## config.mk

```make
export PLATFORM = asap7
export DESIGN_NAME = mul_div_unit
export DESIGN_NICKNAME = d
export VERILOG_FILES = /design/src/rtl/mul_div_unit.sv
export SDC_FILE = /design/constraint.sdc
export NUM_CORES = 1
export LEC_CHECK = 0
export BUFFER_PORTS_ARGS = -buffer_cell BUFx2_ASAP7_75t_R
export CAP_MARGIN = 10
export CORE_ASPECT_RATIO = 0.5
export CORE_MARGIN = 2
export CORE_UTILIZATION = 55
export CORNER = BC
export CTS_CLUSTER_DIAMETER = 30
export DETAILED_ROUTE_END_ITERATION = 8
export PLACE_DENSITY = 0.81
export SKIP_LAST_GASP = 1
export SLEW_MARGIN = 0
export SYNTH_ARGS = -nofsm -noshare
export SYNTH_HDL_FRONTEND = slang
export SYNTH_SLANG_ARGS = --single-unit
```

## constraint.sdc

```tcl
# times in ps, capacitances in fF
create_clock -name clk -period 610 [get_ports clk]
set_input_delay 152.5 -clock clk [delete_from_list [all_inputs] [get_ports clk]]
set_output_delay 152.5 -clock clk [all_outputs]
set_load 2 [all_outputs]
```

## src/rtl/mul_div_unit.sv

```systemverilog
// mul_div_unit: iterative MIPS multiply/divide unit owning HI/LO, with
// shift-add multiply and restoring divide retiring one bit per cycle.
module mul_div_unit #(
  parameter int WIDTH = 32,
  localparam int CNT_W = $clog2(WIDTH + 1)
) (
  input  logic             clk,
  input  logic             rst_n,
  input  logic             start,
  input  logic [2:0]       op,
  input  logic [WIDTH-1:0] a,
  input  logic [WIDTH-1:0] b,
  output logic             busy,
  output logic             done,
  output logic             div_by_zero,
  output logic [WIDTH-1:0] hi,
  output logic [WIDTH-1:0] lo
);
  typedef enum logic [1:0] {IDLE, RUN, FINISH} state_t;
  state_t state, nxt_state;
  logic [CNT_W-1:0] cnt;
  logic [WIDTH-1:0] acc, mq, opd, a_raw, am, bm, nxt_acc, nxt_mq, dif, q_fix, r_fix;
  logic [WIDTH:0] sum, sh;
  logic [2*WIDTH-1:0] pn;
  logic is_div, neg_p, neg_r, bz, sa, sb, ge, go;
  always_ff @(posedge clk or negedge rst_n) begin
    if (!rst_n) state <= IDLE;
    else state <= nxt_state;
  end
  always_comb begin
    nxt_state = state == IDLE ? ((start && !op[2]) ? RUN : IDLE)
              : state == RUN ? ((cnt == CNT_W'(WIDTH - 1)) ? FINISH : RUN)
              : IDLE;
  end
  always_comb begin
    busy = state != IDLE;
  end
  // acc/mq hold {hi,lo} of the product while multiplying, and remainder/quotient while dividing
  always_comb begin
    go = state == IDLE && start;
    sa = op[0] & a[WIDTH-1];
    sb = op[0] & b[WIDTH-1];
    am = sa ? -a : a;
    bm = sb ? -b : b;
    sum = {1'b0, acc} + (mq[0] ? {1'b0, opd} : '0);
    sh = {acc, mq[WIDTH-1]};
    ge = sh >= {1'b0, opd};
    dif = sh[WIDTH-1:0] - opd;
    nxt_acc = is_div ? (ge ? dif : sh[WIDTH-1:0]) : sum[WIDTH:1];
    nxt_mq = is_div ? {mq[WIDTH-2:0], ge} : {sum[0], mq[WIDTH-1:1]};
    pn = neg_p ? -{acc, mq} : {acc, mq};
    q_fix = neg_p ? -mq : mq;
    r_fix = neg_r ? -acc : acc;
  end
  always_ff @(posedge clk or negedge rst_n) begin
    if (!rst_n) begin
      done <= 1'b0;
      div_by_zero <= 1'b0;
      hi <= '0;
      lo <= '0;
      cnt <= '0;
      acc <= '0;
      mq <= '0;
      opd <= '0;
      a_raw <= '0;
      is_div <= 1'b0;
      neg_p <= 1'b0;
      neg_r <= 1'b0;
      bz <= 1'b0;
    end else begin
      done <= 1'b0;
      div_by_zero <= 1'b0;
      if (go && op == 3'b100) begin
        hi <= a;
        done <= 1'b1;
      end
      if (go && op == 3'b101) begin
        lo <= a;
        done <= 1'b1;
      end
      if (go && !op[2]) begin
        is_div <= op[1];
        neg_p <= sa ^ sb;
        neg_r <= sa;
        acc <= '0;
        mq <= op[1] ? am : bm;
        opd <= op[1] ? bm : am;
        a_raw <= a;
        bz <= b == '0;
        cnt <= '0;
      end
      if (state == RUN) begin
        acc <= nxt_acc;
        mq <= nxt_mq;
        cnt <= cnt + CNT_W'(1);
      end
      if (state == FINISH) begin
        done <= 1'b1;
        div_by_zero <= is_div && bz;
        hi <= is_div ? (bz ? a_raw : r_fix) : pn[2*WIDTH-1:WIDTH];
        lo <= is_div ? (bz ? '1 : q_fix) : pn[WIDTH-1:0];
      end
    end
  end
endmodule

```

==> impl_summary.md, run 1 <==
STA
The count of final max-slew check failures is 0. The smallest clock period supported by the final layout is computed as 447.4 ps. Setup repair after global routing left no endpoint under its margin. The slew at the pin closest to its max-slew limit is 273.7 ps. The count of final hold-check violations was 0. The aggregate negative setup slack is 0 ps. The relative slew slack is 14.47%. The final period utilization is 73.35%. Setup violations remaining at the end of the flow were counted as 0.

Across all setup checks in the final design, the least slack found is 162.6 ps. On the final layout, the worst clock skew is 6.939 ps. The upper clock frequency limit is 2.235 GHz.

Clock network
TritonCTS built the clock tree. The cell at the root of the clock tree is BUFx8. Once the clock tree was built, the setup fixing pass inserted 0 buffers. The number of instances resized during post-cts repair is 0. Clock-pin slew was measured on the worst setup and hold paths at 14 ps. For this design, the sink count on the clock tree is 206. In this run, CTS created clock tree buffers numbering 13. The maximum buffer depth of the clock tree is 3. Clock latency on the worst-skew pair, taken at its later pin, is 66 ps. The total number of H-tree levels is 1. After clock tree synthesis, the flow added hold-fix buffers numbering 0.

Placed design
The placement-stage worst setup slack is 106.2 ps. Input and output buffers added on the ports amount to 136. The final weighted congestion in routability-driven placement is 0.6339.

The HPWL after detailed placement is 7090 µm.

Routing
The initial DRC count is 848. The first TritonRoute pass finished after 4 iterations. After detailed routing, the total wire length is 9395 µm.

The M4 wirelength from detailed routing is 1816 µm. After detailed routing, the average wire length per cell comes to 3.233 µm. The detail route stage leaves a number of antenna-violating nets equal to 0. The number of remaining DRC errors is 0. The sum of M3 wire segment lengths after detailed routing is 4317 µm. Across all layers, the routed design uses 26820 vias. The wire length on M2 is 2930 µm. The via density per instance is 9.229.

Setup path
The largest individual stage delay along the critical path comes from the cell OAI21x1. The signal on the critical path passes through INVx1, AO22x1, AO32x1, AOI22x1, OA21x2, OA211x2, OAI21x1, BUFx3, AND2x2, XNOR2x2, AO21x1. Counting cells, the worst reg-to-reg path comes to 11.

The highest cell delay on the worst timing path is 87 ps. The nature of the critical path startpoint is a flip-flop. The capturing element type of the critical path is a flip-flop. For the worst setup path, the data required time is 662 ps.

The setup path with the least slack is of type reg -> reg. Together, buffers and inverters on the worst path number 2. Across all register-to-register paths, the minimum setup slack is 163 ps. For the worst setup path, the data arrival time is 499 ps. In this run the worst path has a maximum fanout of 33. Broken down by cell family, the worst path's largest delay share belongs to compound AO/OA/AOI/OAI gates.

The endpoint of the worst-slack reg-to-reg timing path is acc[18]$_DFFE_PN0P_. The worst register-to-register path begins at acc[7]$_DFFE_PN0P_.

Run
The number of max-cap violations is 0.

Global routing
The leftover overflow at the end of global routing is 0. The first global-routing pass estimated 13520 µm of wire. Global routing used 26.11% of the available M3 tracks.

For this run, global-route usage on M2 was measured as 30.96%. The most crowded layer after global routing is M2. The via count of the first global-routing pass is 22340. The maximum number of pins on one net before global-route repair is 95.

Global routing consumed, over all layers together, 13.48% of the routing resources. For this run, global-route usage on M4 was measured as 6.097%.

Worst hold path
In this run the most critical hold path is launched from lo[7]$_DFFE_PN0P_. The min-delay analysis places its worst path in the category reg -> reg. The destination of the worst hold path is lo[7]$_DFFE_PN0P_. The cell depth of the worst hold path is 1.

Synthesis
Of the post-synthesis cell area, the dominant cell type holds 24.47%. After synthesis, the netlist uses 42 different library cells. The gate count after technology mapping is 2581. The sequential share of the synthesized area is 24.47%. The predominant post-synthesis flop cell is DFFASRHQNx1. The post-synthesis cell type with the largest combined area is DFFASRHQNx1. The total standard cell area after synthesis is 319.1 µm². The average instance in the mapped netlist occupies 0.1236 µm².

The total of warnings raised by yosys is 1. Counting flops with an async set or reset pin after synthesis yields a share of 100.0%. The flip-flop and latch count after synthesis is 206. Sorting the synthesized cells by area gives the leading types as DFFASRHQNx1, XNOR2x2, AO21x1, BUFx2, NAND2x1.

Floorplan
The die footprint is 800.6 µm². The initial utilization of the core area, before any placement, comes to 56.13%. The width of the die is 38.07 µm.

The core region is 568.6 µm². During I/O placement, the number of pins put on the boundary was 137. The vertical die dimension is 21.03 µm. The number of rows in the core area is 62.

Power
In this run the power density over the cells is 19570 mW/mm². The peak supply drop is 8.221 mV. For this design the static power due to leakage is 204.4 nW.

Finish
The antenna diode count is 0. Cells with a size suffix above 1 make up 38.25% of the layout. The layout-stage area growth over the synthesis result is 4.614%. In the final design database the tool counted 2815 nets.

Outcome
The flow ran to the end, and the final reports show no timing, DRC or antenna violations.
-- layout make-up --
type                       count  area (µm²)
multi-input combinational   1967       217.0
fill                        2957       234.7
timing repair buffer         158       12.16
sequential                   206       78.09
clock inverter                 6      0.5540
tie                          206       9.010
tap                          156       4.549
inverter                     191       8.369
clock buffer                  16       4.155
-- power breakdown --
group          switching, W  internal (W)  total, W
clock              0.000201      0.000196  0.000397
combinational       0.00207       0.00261   0.00468
sequential         0.000569      0.000883   0.00145
-- worst max path at each step --
stage,startpoint,endpoint,slack (ps),depth (start not counted)
4_1_cts,a[3],opd[31]$_DFFE_PN0P_,170,11
2_1_floorplan,a[4],opd[31]$_DFFE_PN0P_,154,10
3_5_place_dp,a[3],opd[31]$_DFFE_PN0P_,106,11
6_report,acc[7]$_DFFE_PN0P_,acc[18]$_DFFE_PN0P_,163,11
3_3_place_gp,a[3],opd[31]$_DFFE_PN0P_,109,11
5_1_grt,acc[7]$_DFFE_PN0P_,acc[18]$_DFFE_PN0P_,157,11
-- synth_stat cells (2+ instances only) --
| master | count |
|---|---|
| OA222x2 | 4 |
| AND4x1 | 45 |
| OA31x2 | 7 |
| AOI21x1 | 73 |
| AO211x2 | 5 |
| NAND2x1 | 180 |
| AND2x2 | 166 |
| DFFASRHQNx1 | 206 |
| XNOR2x2 | 252 |
| OR4x1 | 30 |
| AO31x2 | 2 |
| OR3x1 | 79 |
| AOI211x1 | 10 |
| OA211x2 | 135 |
| INVx1 | 191 |
| OAI21x1 | 44 |
| XOR2x2 | 40 |
| FAx1 | 2 |
| AO222x2 | 6 |
| AND5x1 | 13 |
| NOR2x1 | 113 |
| OR2x2 | 70 |
| AO22x1 | 11 |
| MAJx2 | 25 |
| NOR3x1 | 5 |
| AO221x1 | 27 |
| AO32x1 | 47 |
| OA33x2 | 3 |
| NAND3x1 | 8 |
| BUFx2 | 216 |
| AO21x1 | 282 |
| OA22x2 | 15 |
| AOI22x1 | 11 |
| OR5x1 | 14 |
| OAI22x1 | 8 |
| OA21x2 | 136 |
| AOI221x1 | 5 |
| AND3x1 | 91 |
-- kinds of logic after synthesis --
kind of cell | Yosys count | share of synthesized area, %
fa+ha+maj | 27 | 1.156
compound gates | 833 | 28.90
xor+xnor | 292 | 14.67
other cells | 1 | 0.01371
buf+inv | 407 | 7.552
flops | 206 | 24.47
simple gates | 815 | 23.24
-- layer usage --
metal / vias up / share of wire, %
M7: - / 0
M6: 0 / 0.043
M5: 4 / 3.5
M4: 280 / 19
M3: 2772 / 46
M2: 14630 / 31
M1: 9131 / -
-- stage by stage --
stage / instances / hold slack [ps] / power [W] / area [µm²] / util, %
floorplan: 2786 / 37.23 / 0.005480 / 328.1 / -
global placement: 2884 / 38.61 / 0.005994 / 329.1 / 57.89
detailed placement: 2884 / 38.99 / 0.006036 / 329.1 / 57.89
CTS: 2906 / 39.16 / 0.006432 / 333.9 / 58.72
global route: 2906 / 39.79 / 0.006670 / 333.9 / 58.72
finish: 2906 / 39.27 / 0.006533 / 333.9 / 58.72
-- cells in the final DEF, fill, tap and decap left out, types with 47 or more instances in the layout --
cell         netlist  routed
AO32x1            47      47
OA211x2          135     135
AOI21x1           73      73
AO21x1           282     282
TIEHIx1            1     206
AND2x2           166     166
AND3x1            91      91
OR3x1             79      79
OR2x2             70      70
BUFx2            216     136
DFFASRHQNx1      206     206
NOR2x1           113     113
XNOR2x2          252     252
OA21x2           136     136
INVx1            191     190
NAND2x1          180     179
-- registers in the layout, indices dropped and copies added (netlist names), 2 cells and up --
| signal | flops |
|---|---|
| a_raw | 32 |
| acc | 32 |
| hi | 32 |
| lo | 32 |
| mq | 32 |
| opd | 32 |
| cnt | 6 |
| state | 2 |
Note: power is estimated with default switching activity, not from simulation.
==> run 2, diff against run 1 <==
- ABC_AREA: unset -> 1
- clock period: 610 -> 440 ps (I/O delays scaled with it)
==> impl_summary.md, run 2 <==
Setup path
The required arrival time at the worst endpoint came to 490 ps (was 662 ps). The arrival time of data at the critical path endpoint is 416 ps (was 499 ps). The kind of critical path is reg -> reg (unchanged). The nature of the critical path startpoint is a flip-flop (unchanged).

The highest net fanout along the worst path is 30 (was 33). The capturing element type of the critical path was a flip-flop (unchanged).

Clock network
The number of buffers created by CTS came to 13 (unchanged). The number of instances resized during post-cts repair was 0 (unchanged). The cell at the root of the clock tree is BUFx8 (unchanged). The buffers inserted during post-CTS setup optimization is 0 (unchanged). The number of clock sinks is 206 (unchanged). The register clock-pin slew on the reported worst setup and hold paths is 13 ps (was 14 ps).

The maximum buffer depth of the clock tree is 3 (unchanged). The total number of H-tree levels came to 1 (unchanged). The CTS tree is done (unchanged). The clock latency of the later-clocked register in the worst-skew pair is 66 ps (about the same). The cts-stage hold buffer count is 0 (unchanged).

Routing
The count of vias placed by the detailed router is 29740 (was 26820). The total wire length came to 10280 µm (was 9395 µm). The number of search-and-repair iterations in the first detailed-routing pass came to 6 (was 4). The final antenna-violating net count is 0 (unchanged).

The initial DRC count is 799 (was 848). The via density per instance is 8.400 (was 9.229). The routed length per instance is 2.904 µm (was 3.233 µm). The number of remaining DRC errors came to 0 (unchanged).

Global routing
The via count of the first global-routing pass was 25350 (was 22340). The leftover overflow at the end of global routing came to 0 (unchanged). The total routing resource utilization after global routing was 13.46% (was 13.48%). The global-route wire length before repair was 14980 µm (was 13520 µm). The maximum number of pins on one net before global-route repair is 102 (was 95).

Synthesis
The sequential share of the synthesized area is 21.82% (was 24.47%). The flip-flop and latch count after synthesis is 206 (unchanged). The total of warnings raised by yosys came to 1 (unchanged). Cell types occupying the most area after synthesis: DFFASRHQNx1, OAI21x1, NOR2x1, AOI21x1, NAND2x1 (was DFFASRHQNx1, XNOR2x2, AO21x1, BUFx2, NAND2x1).

The fraction of registers with async set or reset after synthesis came to 100.0% (unchanged). The predominant post-synthesis flop cell is DFFASRHQNx1 (unchanged). The fraction of synthesized cell area taken by the top area cell type came to 21.82% (was 24.47%). The most frequent cell after synthesis is INVx1 (was AO21x1). The post-synthesis cell type with the largest combined area was DFFASRHQNx1 (unchanged). The number of distinct library cells after synthesis was 47 (was 42). Commonest cells in the synthesized netlist: INVx1, NOR2x1, NAND2x1 (was AO21x1, XNOR2x2, BUFx2).

The average instance area after synthesis is 0.1142 µm² (was 0.1236 µm²). The total standard cell area after synthesis is 357.9 µm² (was 319.1 µm²). The gate count after technology mapping is 3133 (was 2581).

Floorplan
The width of the die came to 40.08 µm (was 38.07 µm). The core footprint is 641.8 µm² (was 568.6 µm²). The vertical die dimension is 22.04 µm (was 21.03 µm).

The number of rows in the core area is 66 (was 62). The starting density of the core is 55.77% (was 56.13%). The die footprint came to 883.3 µm² (was 800.6 µm²). The number of top-level pins is 137 (unchanged).

Power
The portion of total power attributed to combinational logic is 75.6% (was 71.7%). The leakage power total was 216.3 nW (was 204.4 nW). The cell-internal power is 0.004643 W (was 0.003690 W). The power per unit of standard cell area is 25960 mW/mm² (was 19570 mW/mm²).

The net switching share of the total power is 52.50% (was 43.52%). The switching component of the power came to 0.005132 W (was 0.002843 W). The power share of the sequential group is 18.8% (was 22.2%). The overall power of the completed layout is 0.009776 W (was 0.006533 W). The clock share of power was 5.6% (was 6.1%). The peak supply drop is 10.99 mV (was 8.221 mV).

STA
The number of setup violations in the final report is 0 (unchanged). The aggregate negative setup slack is 0 ps (unchanged). The relative slew slack came to -13.91% (was 14.47%). The count of final max-slew check failures came to 24 (was 0). The upper clock frequency limit was 2.733 GHz (was 2.235 GHz). The count of final hold-check violations is 0 (unchanged).

RSZ-0062 raised after global routing: false (unchanged). The worst hold slack is 40.12 ps (was 39.27 ps). The worst-case clock skew was 6.362 ps (was 6.939 ps). The post-layout minimum cycle time is 366.0 ps (was 447.4 ps). The slew at the pin closest to its max-slew limit is 364.5 ps (was 273.7 ps).

The final period utilization is 83.17% (was 73.35%).

Outcome
Result of the run: finished, violations left (was finished clean). The final reports fail on max-slew violations.

Finish
The area occupied by registers is 78.09 µm² (unchanged). The antenna diode count is 0 (unchanged). The net count of the finished layout is 3440 (was 2815). Most frequent cells in the layout: INVx1, NOR2x1, NAND2x1 (was AO21x1, XNOR2x2, DFFASRHQNx1, TIEHIx1, INVx1). The final-layout fill cell count was 3350 (was 2957).

The fraction of layout instances using a drive strength above 1 is 23.05% (was 38.25%). The most common library cell in the layout ignoring fill and taps is INVx1 (was AO21x1). The layout-stage area growth over the synthesis result was 5.222% (was 4.614%).

The area occupied by multi-input gates is 245.1 µm² (was 217.0 µm²).

Worst hold path
The type of the most critical hold path is reg -> reg (unchanged).

Run
The number of max-cap violations was 0 (unchanged).

Placed design
The number of buffer cells added on primary ports is 136 (unchanged). The final weighted congestion in routability-driven placement is 0.6549 (was 0.6339). The HPWL after detailed placement came to 8220 µm (was 7090 µm).
==> run 2: cell count changes after synthesis, moves of 31 or more <==
cell and change:
NAND2x1 +131, AND4x1 -31, XOR2x2 +70, AO32x1 -40
NOR2x1 +229, OAI21x1 +220, OA211x2 -126, BUFx2 -91
OR2x2 -63, INVx1 +228, AOI21x1 +179, NAND3x1 +41
XNOR2x2 -222, OR3x1 -64
==> run 2: critical path: stages, from the launching register on <==
cell         delay (ps)
DFFASRHQNx1          85
INVx1                24
NAND2x1              20
NAND2x1              18
NOR2x1               13
AND3x1               19
AND3x1               23
NAND2x2               9
NAND2x2              11
INVx2                10
NAND2x2              53
OA21x2               34
AOI21x1               9
OAI21x1              10
==> run 2: kinds of logic after synthesis <==
group | Yosys count | share of synthesized area, %
and+or+nand+nor | 1096 | 29.35
xor gates and xnor gates | 149 | 6.713
other | 1 | 0.01222
adders and majority gates | 10 | 0.4073
AOI/OAI and AO/OA | 1057 | 31.97
DFF | 206 | 21.82
buffers and inverters | 614 | 9.731
==> run 2: worst paths after layout <==
path | slack [ps] | cells after the start | from | to
worst max register to register | 74 | 13 | acc[1]$_DFFE_PN0P_ | acc[24]$_DFFE_PN0P_
worst min-delay path | 40 | 1 | lo[10]$_DFFE_PN0P_ | lo[10]$_DFFE_PN0P_
worst min register to register | 40 | 1 | lo[10]$_DFFE_PN0P_ | lo[10]$_DFFE_PN0P_
worst max-delay path | 74 | 13 | acc[1]$_DFFE_PN0P_ | acc[24]$_DFFE_PN0P_
max in group asynchronous | 281 | 2 | rst_n | opd[27]$_DFFE_PN0P_
min in group asynchronous | 59 | 1 | rst_n | acc[6]$_DFFE_PN0P_
==> run 2: per-stage QoR <==
| stage | std cells | cell area (µm²) | setup WS, ps | util [%] |
|---|---|---|---|---|
| final | 3541 | 376.6 | 74.04 | 58.68 |
| after detailed placement | 3519 | 371.9 | 79.41 | 57.94 |
| after global placement | 3519 | 371.9 | 82.96 | 57.94 |
| after floorplan | 3338 | 366.9 | 118.0 | - |
| after CTS | 3541 | 376.6 | 82.04 | 58.68 |
| after global routing | 3541 | 376.6 | 68.37 | 58.68 |
==> run 2: cell type report <==
cell class	count	share of cell area, %
multi-input cells	2312	65.09
tie cells	206	2.392
inverters	446	5.327
clock inverters	4	0.09678
well taps	166	1.285
clock buffers	18	1.157
repair buffers	183	3.918
flip-flops and latches	206	20.73
==> run 2: layer usage <==
| metal | global-route usage [%] | wire length (µm) | vias to the layer above |
|---|---|---|---|
| M1 | - | - | 10460 |
| M2 | 30.87 | 3233 | 15930 |
| M3 | 26.78 | 4787 | 3031 |
| M4 | 5.648 | 1947 | 315 |
| M5 | 2.178 | 304 | 9 |
| M6 | 0 | 11 | 0 |
| M7 | 0 | 0 | - |
==> run 2: power groups by stage <==
stage / logic [W] / clock network, W / registers, W
after floorplan: 0.00669 / 0 / 0.00154
after global placement: 0.00717 / 0 / 0.00182
after detailed placement: 0.00724 / 0 / 0.00183
after CTS: 0.00726 / 0.000548 / 0.00181
after global routing: 0.00760 / 0.000567 / 0.00185
final: 0.00739 / 0.000551 / 0.00183
==> run 3, diff against run 2 <==
- PLACE_DENSITY: 0.81 -> 0.84
- clock period: 440 -> 300 ps (I/O delays scaled with it)
==> impl_summary.md, run 3 (synthesized netlist as in run 2, its figures left out) <==
Finish
Most frequent cells in the layout: INVx1, NOR2x1, AO21x1 (was INVx1, NOR2x1, NAND2x1). The net count of the finished layout is 3710 (was 3440). The most common library cell in the layout ignoring fill and taps is INVx1 (unchanged).

The fraction of layout instances using a drive strength above 1 was 29.99% (was 23.05%). The antenna diode count is 0 (unchanged). The layout-stage area growth over the synthesis result is 13.10% (was 5.222%). The non-filler instance count after layout is 3811 (was 3541).

Placed design
The HPWL after detailed placement was 9560 µm (was 8220 µm). The final weighted congestion in routability-driven placement is 0.7084 (was 0.6549). The placement-stage worst setup slack is -0.5487 ps (was 79.41 ps). The count of placed standard cells including taps came to 3706 (was 3519). The number of buffer cells added on primary ports is 136 (unchanged).

STA
RSZ-0062 raised after global routing: true (was false). The worst-case clock skew was 10.28 ps (was 6.362 ps). The post-layout minimum cycle time is 310.4 ps (was 366.0 ps). The count of final hold-check violations is 0 (unchanged).

The upper clock frequency limit was 3.222 GHz (was 2.733 GHz). The count of final max-slew check failures is 0 (was 24). The final period utilization was 103.5% (was 83.17%). The relative slew slack is 12.63% (was -13.91%). The number of setup violations in the final report is 20 (was 0).

The worst path setup slack after routing is -10.39 ps (was 74.04 ps). The slew at the pin closest to its max-slew limit is 279.6 ps (was 364.5 ps).

Global routing
The most crowded layer after global routing is M2 (unchanged). The global routing M3 resource utilization is 31.14% (was 26.78%). The maximum number of pins on one net before global-route repair is 70 (was 102). The via count of the first global-routing pass came to 27320 (was 25350). The total routing resource utilization after global routing was 15.21% (was 13.46%). The leftover overflow at the end of global routing was 0 (unchanged).

The global routing usage on M2 is 31.31% (was 30.87%). The global-route M4 utilization came to 8.324% (was 5.648%). The global-route wire length before repair is 16540 µm (was 14980 µm).

Routing
The number of remaining DRC errors is 0 (unchanged). The via density per instance came to 8.341 (was 8.400). The final antenna-violating net count was 0 (unchanged). The initial DRC count was 796 (was 799). The number of search-and-repair iterations in the first detailed-routing pass is 4 (was 6).

The routed length per instance was 3.094 µm (was 2.904 µm). The count of vias placed by the detailed router is 31790 (was 29740). The total wire length came to 11790 µm (was 10280 µm).

Setup path
The count of buffering cells on the critical path with inverters included is 3 (was 2). The cell count along the critical path was 14 (was 13). The required arrival time at the worst endpoint is 351 ps (was 490 ps). The internal reg-to-reg setup slack is -10 ps (was 74 ps). The capturing element type of the critical path was a flip-flop (unchanged). The arrival time of data at the critical path endpoint was 361 ps (was 416 ps).

The endpoint of the worst-slack reg-to-reg timing path was acc[30]$_DFFE_PN0P_ (was acc[24]$_DFFE_PN0P_). The highest cell delay on the worst timing path came to 55 ps (was 85 ps). The start of the worst register-to-register path is mq[0]$_DFFE_PN0P_ (was acc[1]$_DFFE_PN0P_). The kind of critical path is reg -> reg (unchanged). The highest net fanout along the worst path is 21 (was 30). The nature of the critical path startpoint was a flip-flop (unchanged). Critical Path, Cell by Cell: BUFx6f, INVx8, BUFx3, AND3x1, NOR2x1, NAND2x1, OAI21x1, AOI21x1, AOI21x1, AOI21x1, OAI21x1, NOR2x1, OAI21x1, NAND2x2 (was INVx1, NAND2x1, NAND2x1, NOR2x1, AND3x1, AND3x1, NAND2x2, NAND2x2, INVx2, NAND2x2, OA21x2, AOI21x1, OAI21x1).

The depth of the most critical reg-to-reg path is 14 (was 13). The cell class contributing the biggest share of worst-path delay is simple AND/OR/NAND/NOR gates (unchanged). The cell with the largest stage delay on the worst path is DFFASRHQNx1 (unchanged).

Clock network
The cell at the root of the clock tree was BUFx8 (unchanged). The clock latency of the later-clocked register in the worst-skew pair was 70 ps (was 66 ps). The CTS tree is done (unchanged). The cts-stage hold buffer count is 0 (unchanged). The number of buffers created by CTS is 13 (unchanged).

The number of clock sinks was 206 (unchanged). The total number of H-tree levels is 1 (unchanged). The maximum buffer depth of the clock tree is 3 (unchanged).

The register clock-pin slew on the reported worst setup and hold paths is 23 ps (was 13 ps).

Floorplan
The number of top-level pins is 137 (unchanged). The width of the die is 40.08 µm (unchanged). The core footprint is 641.8 µm² (unchanged).

The die footprint is 883.3 µm² (unchanged). The starting density of the core is 55.77% (unchanged). The number of rows in the core area is 66 (unchanged). The vertical die dimension came to 22.04 µm (unchanged).

Worst hold path
The type of the most critical hold path is in -> async (was reg -> reg).

Power
The power per unit of standard cell area came to 39180 mW/mm² (was 25960 mW/mm²). The peak supply drop is 15.40 mV (was 10.99 mV). The leakage power total is 242.2 nW (was 216.3 nW).

Outcome
Violated checks: negative setup slack (was max-slew violations). Result of the run: finished, violations left (unchanged).

Run
The number of max-cap violations is 0 (unchanged).
-- run 3: metal layers --
metal / up-vias / wire length (µm)
M5: 40 / 479
M3: 3571 / 5612
M7: - / 9
M4: 469 / 2653
M1: 11000 / -
M2: 16710 / 3004
M6: 4 / 35
-- run 3: area by class of cell --
class	count	area [µm²]
inverter	446	20.31
clock inverter	6	1.341
multi-input combinational	2312	247.2
timing repair buffer	453	39.83
clock buffer	16	4.214
sequential	206	78.09
tie	206	9.010
tap	166	4.841
fill	3112	237.0
-- run 3: repair_timing --
| item | CTS | global route |
|---|---|---|
| gates resized for setup | 7 | 50 |
| setup buffers | 6 | 73 |
| pin swaps | 4 | 52 |
| endpoints found under the setup margin | 19 | 37 |
| cloned | 0 | 4 |
-- run 3: through the flow --
step	hold WS (ps)	cell area (µm²)	util [%]	total power [W]	TNS, ps
after floorplan	38.04	367.2	-	0.01208	0
after detailed placement	39.32	389.4	60.67	0.01409	-0.8672
final	25.33	404.8	63.08	0.01586	-105.6
after global routing	22.77	404.8	63.08	0.01618	-125.8
after CTS	20.67	395.8	61.67	0.01498	-0.2650
after global placement	39.29	389.4	60.67	0.01395	0
-- run 3: power by group --
| part | internal, W | switching (W) | total, W |
|---|---|---|---|
| Sequential | 0.00184 | 0.000549 | 0.00239 |
| Clock | 0.000413 | 0.000435 | 0.000848 |
| Combinational | 0.00543 | 0.00720 | 0.0126 |
| Total | 0.00768 | 0.00818 | 0.0159 |
-- run 3: how the worst max path moves through the flow --
stage | startpoint | end
after floorplan | mq[0]$_DFFE_PN0P_ | acc[31]$_DFFE_PN0P_
after global placement | mq[0]$_DFFE_PN0P_ | acc[30]$_DFFE_PN0P_
after detailed placement | mq[0]$_DFFE_PN0P_ | acc[27]$_DFFE_PN0P_
after CTS | mq[0]$_DFFE_PN0P_ | acc[29]$_DFFE_PN0P_
after global routing | mq[0]$_DFFE_PN0P_ | acc[30]$_DFFE_PN0P_
final | mq[0]$_DFFE_PN0P_ | acc[30]$_DFFE_PN0P_
